### src/rtl/serial_adder.sv
// Bit-serial WIDTH-bit adder: one full-adder bit per clock, LSB first, with a
// valid/ready handshake on both the operand and result sides.

module half_adder (
  input  logic x_i,
  input  logic y_i,
  output logic c_o,
  output logic s_o
);
  assign s_o = x_i ^ y_i;
  assign c_o = x_i & y_i;
endmodule

module or_gate (
  input  logic a_i,
  input  logic b_i,
  output logic y_o
);
  assign y_o = a_i | b_i;
endmodule

module serial_adder #(
  parameter int WIDTH = 8
) (
  input  logic             clk,
  input  logic             rst_n,
  input  logic             in_valid,
  output logic             in_ready,
  input  logic [WIDTH-1:0] a,
  input  logic [WIDTH-1:0] b,
  output logic             out_valid,
  input  logic             out_ready,
  output logic [WIDTH-1:0] sum,
  output logic             c_out
);

  localparam int CNT_W = $clog2(WIDTH + 1);

  typedef enum logic [1:0] {
    S_IDLE,
    S_RUN,
    S_DONE
  } state_e;

  state_e             state_q, state_d;
  logic [WIDTH-1:0]   a_sh_q, a_sh_d;
  logic [WIDTH-1:0]   b_sh_q, b_sh_d;
  logic [WIDTH-1:0]   sum_sh_q, sum_sh_d;
  logic [WIDTH-1:0]   sum_q, sum_d;
  logic               carry_q, carry_d;
  logic               c_out_q, c_out_d;
  logic [CNT_W-1:0]   cnt_q, cnt_d;

  logic               ha0_c, ha0_s;
  logic               ha1_c, fa_s, fa_c;
  logic [WIDTH-1:0]   sum_shift;
  logic               last_bit;

  half_adder u_ha0 (
    .x_i (a_sh_q[0]),
    .y_i (b_sh_q[0]),
    .c_o (ha0_c),
    .s_o (ha0_s)
  );

  half_adder u_ha1 (
    .x_i (ha0_s),
    .y_i (carry_q),
    .c_o (ha1_c),
    .s_o (fa_s)
  );

  or_gate u_or (
    .a_i (ha0_c),
    .b_i (ha1_c),
    .y_o (fa_c)
  );

  // New sum bit enters at the MSB; after WIDTH shifts bit 0 holds the LSB.
  assign sum_shift = (sum_sh_q >> 1) | (WIDTH'(fa_s) << (WIDTH - 1));
  assign last_bit  = (cnt_q == CNT_W'(WIDTH - 1));

  always_ff @(posedge clk) begin
    if (!rst_n) begin
      state_q  <= S_IDLE;
      a_sh_q   <= '0;
      b_sh_q   <= '0;
      sum_sh_q <= '0;
      sum_q    <= '0;
      carry_q  <= 1'b0;
      c_out_q  <= 1'b0;
      cnt_q    <= '0;
    end else begin
      state_q  <= state_d;
      a_sh_q   <= a_sh_d;
      b_sh_q   <= b_sh_d;
      sum_sh_q <= sum_sh_d;
      sum_q    <= sum_d;
      carry_q  <= carry_d;
      c_out_q  <= c_out_d;
      cnt_q    <= cnt_d;
    end
  end

  always_comb begin
    state_d  = state_q;
    a_sh_d   = a_sh_q;
    b_sh_d   = b_sh_q;
    sum_sh_d = sum_sh_q;
    sum_d    = sum_q;
    carry_d  = carry_q;
    c_out_d  = c_out_q;
    cnt_d    = cnt_q;
    case (state_q)
      S_IDLE: begin
        if (in_valid && in_ready) begin
          a_sh_d   = a;
          b_sh_d   = b;
          sum_sh_d = '0;
          carry_d  = 1'b0;
          cnt_d    = '0;
          state_d  = S_RUN;
        end
      end
      S_RUN: begin
        a_sh_d   = a_sh_q >> 1;
        b_sh_d   = b_sh_q >> 1;
        sum_sh_d = sum_shift;
        carry_d  = fa_c;
        cnt_d    = cnt_q + CNT_W'(1);
        // Published result registers only change on the final bit edge.
        if (last_bit) begin
          sum_d   = sum_shift;
          c_out_d = fa_c;
          state_d = S_DONE;
        end
      end
      S_DONE: begin
        if (out_ready) begin
          state_d = S_IDLE;
        end
      end
      default: begin
        state_d = S_IDLE;
      end
    endcase
  end

  assign in_ready  = rst_n & (state_q == S_IDLE);
  assign out_valid = (state_q == S_DONE);
  assign sum       = sum_q;
  assign c_out     = c_out_q;

endmodule

### config.mk
export PLATFORM = asap7
export DESIGN_NAME = serial_adder
export DESIGN_NICKNAME = d
export VERILOG_FILES = /design/src/rtl/serial_adder.sv
export SDC_FILE = /design/constraint.sdc
export NUM_CORES = 1
export LEC_CHECK = 0
export ABC_CLOCK_PERIOD_IN_PS = 230
export BUFFER_PORTS_ARGS = -buffer_cell BUFx2_ASAP7_75t_R
export CAP_MARGIN = 40
export CORE_UTILIZATION = 51
export CORNER = TC
export CTS_CLUSTER_SIZE = 14
export DETAILED_ROUTE_END_ITERATION = 10
export PLACE_DENSITY_LB_ADDON = 0.25
export SETUP_SLACK_MARGIN = 15.0
export SLEW_MARGIN = 15
export SYNTH_ARGS = -nofsm -noshare
export SYNTH_HDL_FRONTEND = slang
export SYNTH_HIERARCHICAL = 1
export SYNTH_MINIMUM_KEEP_SIZE = 0
export SYNTH_SLANG_ARGS = --single-unit
### constraint.sdc
# times in ps, capacitances in fF
create_clock -name clk -period 230 [get_ports clk]
set_input_delay 0 -clock clk [delete_from_list [all_inputs] [get_ports clk]]
set_output_delay 0 -clock clk [all_outputs]
set_load 0.5 [all_outputs]
# [After elaboration in Yosys (flattened, before gate mapping)]
# Index checks and enable logic that the tools add are counted.
[totals] reg_bits=40 inputBits=20 output_inout_bits=11 word_cells=42
[classes] n_addsub=1 eq_ne=6 mux=14 bitwise=7 n_reduce_logical=6
[ops] operator="case mux 8 bit (2 select lines)" count=3
[ops] operator="2-to-1 mux 8 bit" count=3
[ops] operator="OR 7 x 8 -> 8 bit" count=1
[ops] operator="case mux 4 bit (2 select lines)" count=1
[ops] operator="2-to-1 mux 2 bit" count=3
[ops] operator="case mux 2 bit (3 select lines)" count=1
[ops] operator="adder 4 x 1 -> 4 bit (second input constant)" count=1
[ops] operator="== test 4 x 3 -> 1 bit (second input constant)" count=1
[ops] operator="2-to-1 mux 4 bit" count=1
[ops] operator="!= test 2 bit (second input constant)" count=2
[ops] operator="AND reduction 2 bit" count=2
[ops] operator="bitwise AND 1 bit" count=3
[ops] operator="AND reduction 3 bit" count=1
[ops] operator="== test 2 x 1 -> 1 bit (second input constant)" count=1
[ops] operator="== test 2 bit (second input constant)" count=1
[ops] operator="logical NOT 2 bit" count=1
[ops] operator="!= test 2 x 1 -> 1 bit (second input constant)" count=1
[ops] operator="case mux 1 bit (2 select lines)" count=1
[ops] operator="nonzero test 2 bit" count=1
[ops] operator="bitwise XOR 1 bit" count=2
[ops] operator="logical AND 1 bit" count=1
[ops] operator="2-to-1 mux 1 bit" count=1
[ops] operator="OR 1 bit" count=1

# [Logic depth before layout (Yosys ltp)]
[depth] ltp_word=5 mapped_depth=6 depth_no_buf=6

# [Modules after synthesis]
# Netlist, hierarchy kept.
[by_module_without_submodules] module="serial_adder" instances=1 cells_each=212 area_per_inst_um2=25.777 seq_area_each_um2=11.372
[by_module_without_submodules] module="half_adder" instances=2 cells_each=2 area_per_inst_um2=0.262 seq_area_each_um2=0.000
[by_module_without_submodules] module="or_gate" instances=1 cells_each=1 area_per_inst_um2=0.175 seq_area_each_um2=0.000

# [Least setup slack after synthesis]
# OpenSTA, ideal clock, no wires.
[synth_path] path_kind="reg2reg" from="register cnt_q[0]" to="register sum_q[0], in the netlist sum[0]" setup_ps=20.1 t_arrival_ps=204.6 required_ps=209.9 slack_ps=5.3 path_stages_with_launch=6 path_buffers=1 period_less_slack_ps=224.7 cell_sequence="DFFHQNx1 -> OR2x2 -> OR5x1 -> BUFx6f -> INVx3 -> OA211x2"
[synth_via] elab_chain_cells=2
[synth_rtl] item="start, declared" line="52" rtl="logic [CNT_W-1:0] cnt_q, cnt_d;"
[synth_rtl] item="start signal, assigned" line="101" rtl="cnt_q <= cnt_d;"
[synth_rtl] item="== test 4 x 3 -> 1 bit" line="81" rtl="assign last_bit = (cnt_q == CNT_W'(WIDTH - 1));"
[synth_rtl] item="AND reduction 2 bit (no line)"
[synth_rtl] item="end signal, assigned" line="98" rtl="sum_q <= sum_d;"
[synth_rtl] item="end, declared" line="49" rtl="logic [WIDTH-1:0] sum_q, sum_d;"
# No other way between the ends.
# A chain may end at the register's enable or synchronous reset.

# [Final worst setup path]
[layout_path] from="register cnt_q[1]" to="register sum_q[4], in the netlist sum[4]"
# Same word-level chain as after synthesis.

==> run summary <==
The internal reg-to-reg setup slack is approximately 13 ps. Traced cell by cell, the critical path runs through OR2x2 > OR5x1 > BUFx6f > NAND2x1 > OA211x2. The full die area came out at about 85 sq um. From synthesis to final layout, the design area changed by 24.6%. The clock slew seen by the registers of the worst setup and hold paths is between 30 and 40 ps. The clock tree synthesis step divided the H-tree into 2 levels.

After detailed routing, the number of remaining DRC violations is 0. Clock skew on the completed layout was measured at 4.67 ps. The data arrival time of the critical path is 257 ps. The sort of element at the start of the critical path is a flop. The kind of cell with the highest combined delay on the critical path is simple AND/OR/NAND/NOR gates. The worst setup path is captured at a flop. Sequential cells were found to cover 43.0% of the synthesized design area. The path class of the tightest hold or removal check is input pin to flop.

The routability congestion estimate is roughly 0.50. For the worst flop-to-flop path, the logic depth is 5. The die boundary width is about 9.2 microns.

At the pin with the least slew margin, the transition time is approximately 63 ps. The run finished with clean final reports. The power density over the cells came out at about 12000 nW/um^2.

Once detailed placement completed, the half-perimeter wirelength came to approximately 300 microns. The via count of the first global-routing pass came out at about 1900. The stage delay of the slowest cell on the critical path came out at ~59 ps. After synthesis, the largest family of logic cells by area is compound AO/OA/AOI/OAI gates. For this run, the number of Yosys warnings is 35. The basic-gate share of the synthesized area counting and, or, nand and nor cells came out at between 20% and 30%.

The most critical setup path has its startpoint at cnt_q[1]$_SDFFE_PN0P_. The core area is between 50 and 60 sq um. The total power is ~400 uW. The number of endpoints failing setup at the final stage is 0. The count of distinct cell types in the synthesized netlist came out at 22.

Leaving out fill and tap cells, the most frequent cells in the layout are BUFx2_ASAP7_75t_R, DFFHQNx1_ASAP7_75t_R, INVx1_ASAP7_75t_R, AND3x1_ASAP7_75t_R, OA211x2_ASAP7_75t_R. The number of cells after detailed placement came out at ~290. The critical path ends at sum[4]$_SDFFE_PN0P_. The number of antenna diodes in the final layout is 0.

Setup repair after global routing could not meet its margin everywhere. The analysis attributes to cell leakage a power of 0.0315 uW. The cell area that synthesis handed to floorplanning was 26.5 sq um.

The final standard cell utilization of the core came out at between 60 and 70%. Clock latency on the worst-skew pair, taken at its later pin, is 52 ps. The average instance area after synthesis came out at 0.122 sq um. The cell type of the slowest stage on the worst timing path is DFFHQNx1_ASAP7_75t_R. Summed over all failing endpoints, the final setup total negative slack is 0 ps. Headroom to the max-slew limit came out at 80.4%. The number of nets with antenna violations after routing is 0. In this run the number of cells on the critical path is 5. For this run, the top clock speed supported by timing is 4610 MHz.

Counting flops and latches in the post-synthesis netlist gives 39. The TritonCTS buffer count came out at 5. The clock period could shrink to roughly 220 ps.

The final number of max-transition violations is 0. In this run the worst path has a maximum fanout of 5. The synthesized-area fraction occupied by ao, oa, aoi and oai cells came out at 22.9%. The CTS tree is done. The commonest non-fill, non-tap cell in the layout is BUFx2_ASAP7_75t_R. The final-report hold violation count came out at 0. The initial utilization of the core area, before any placement, comes to between 50% and 60%. The number of buffers and inverters on the critical path is 1. The category of the critical setup timing path is flop to flop. The chip height came out at 9.21 microns. Entering global routing, the biggest net connects slightly above 40 pins. In this run the critical register-to-register path is captured at sum[4]$_SDFFE_PN0P_. The net total in the final layout is between 200 and 300. Global routing used roughly 7.2% of the available tracks across all layers. The required time of the critical path is around 270 ps. The total grt overflow is 0. The XOR/XNOR share of the synthesized area came out at 1.93%. The clock passes through at most 2 buffers. The wire length after detailed routing came out at 469 microns. The routed layout has 1980 vias. The part of the cycle the worst path needs came out at a little over nine tenths. The max-capacitance violation count came out at 0. The cell count after synthesis came out at ~220. The per-cell routed wire length came out at approximately 1.4 microns.

The first routing iteration left between 40 and 50 violations. The share of layout cells above drive strength 1 came out at roughly 45%. The final cell count without fillers came out at 328. In this run the core area contains 26 standard-cell rows. The tree is rooted in a BUFx2_ASAP7_75t_R. The boundary pin count came out at 31. The share of synthesized cell area in full adder, half adder and majority cells came out at 0%. The first global-routing pass estimated 808 microns of wire. The maximum vdd ir drop is between 2000 and 3000 uV. Before antenna repair, the detailed router went through 3 iterations. The synthesized net count came out at approximately 240. The startpoint identified for the worst register-to-register timing path is cnt_q[1]$_SDFFE_PN0P_. Port buffering added 30 buffers. The via density per instance came out at between 6 and 7.

The clock sink total came out at 39.
[sequential cells by signal, summed over array words and instances (netlist names)]
| register | cells |
|---|---|
| cnt_q | 4 |
| c_out | 1 |
| sum_sh_q | 7 |
| carry_q | 1 |
| a_sh_q | 8 |
| state_q | 2 |
| sum | 8 |
| b_sh_q | 8 |
[what timing repair did]
action / in CTS / in global routing
resized for setup: 1 / 3
endpoints found under the setup margin: 9 / 30
setup buffers: 3 / 0
endpoints found under the hold margin: 24 / 2
gates cloned: 1 / 1
hold buffers: 21 / 2
pin swaps: 1 / 2
[cell families after synthesis]
| group | count (synthesis) |
|---|---|
| DFF | 39 |
| AOI/OAI and AO/OA | 57 |
| xor gates and xnor gates | 3 |
| and+or+nand+nor | 61 |
| buffers and inverters | 57 |
[power breakdown]
group / switching (uW) / internal (uW)
registers: 7.53 / 215
clock network: 60.1 / 26.6
logic: 40.0 / 45.7
total: 108 / 288
[routing by layer]
| metal | track usage [%] | vias up | wire [microns] |
|---|---|---|---|
| M6 | 0 | 0 | 0 |
| M4 | 2.71 | 23 | 27 |
| M5 | 2.83 | 0 | 18 |
| M3 | 14.2 | 68 | 226 |
| M1 | - | 836 | - |
| M2 | 15.5 | 1053 | 196 |
| M7 | 0 | - | 0 |
[per-stage QoR]
step                hold WS (ps)  instance area [sq um]  setup slack (ps)
detailed placement          29.1                   30.3              10.2
finish                      2.19                   33.0              13.1
CTS                        0.116                   32.6              13.8
global placement            28.9                   30.3              13.6
floorplan                   11.3                   26.6              10.3
global route                1.88                   33.0              6.00
[layout make-up]
| cell class | instances | area [sq um] |
|---|---|---|
| clock buffers | 6 | 0.437 |
| fillers | 272 | 17.1 |
| inverters | 42 | 1.95 |
| multi-input cells | 121 | 12.1 |
| flip-flops and latches | 39 | 11.4 |
| well taps | 52 | 1.52 |
| repair buffers | 68 | 5.58 |
[synthesized netlist by cell type]
cell,count,area share [%]
AO32x1_ASAP7_75t_R,10,4.4
NAND2x1_ASAP7_75t_R,18,5.9
OA211x2_ASAP7_75t_R,19,8.4
OR3x1_ASAP7_75t_R,1,0.33
INVx2_ASAP7_75t_R,1,0.22
OR5x1_ASAP7_75t_R,1,0.44
OR2x6_ASAP7_75t_R,1,0.66
DFFHQNx1_ASAP7_75t_R,39,43
OA21x2_ASAP7_75t_R,5,1.9
AND2x2_ASAP7_75t_R,11,3.6
BUFx2_ASAP7_75t_R,14,3.9
OR2x2_ASAP7_75t_R,3,0.99
AND4x1_ASAP7_75t_R,2,0.77
AOI211x1_ASAP7_75t_R,1,0.66
BUFx6f_ASAP7_75t_R,1,0.55
XNOR2x2_ASAP7_75t_R,1,0.61
AO21x1_ASAP7_75t_R,17,5.6
AO21x2_ASAP7_75t_R,5,1.9
XOR2x1_ASAP7_75t_R,2,1.3
INVx1_ASAP7_75t_R,40,6.6
INVx3_ASAP7_75t_R,1,0.28
AND3x1_ASAP7_75t_R,24,7.9
[worst min-delay path by stage]
stage / slack (ps) / endpoint / from / cells past startpoint
detailed placement: 29 / a_sh_q[7]$_SDFFE_PN0P_ / a[7] / 2
floorplan: 11 / a_sh_q[7]$_SDFFE_PN0P_ / a[7] / 1
global route: 2 / state_q[1]$_SDFFE_PN0P_ / out_ready / 5
global placement: 29 / a_sh_q[7]$_SDFFE_PN0P_ / a[7] / 2
CTS: 0.1 / a_sh_q[7]$_SDFFE_PN0P_ / a[7] / 4
finish: 2 / state_q[1]$_SDFFE_PN0P_ / out_ready / 5
[worst min-delay path: stages]
cell and delay, ps:
BUFx2_ASAP7_75t_R 13, BUFx2_ASAP7_75t_R 16, INVx1_ASAP7_75t_R 7, AND3x1_ASAP7_75t_R 15, OA21x2_ASAP7_75t_R 22
(Power assumes the default switching activity.)
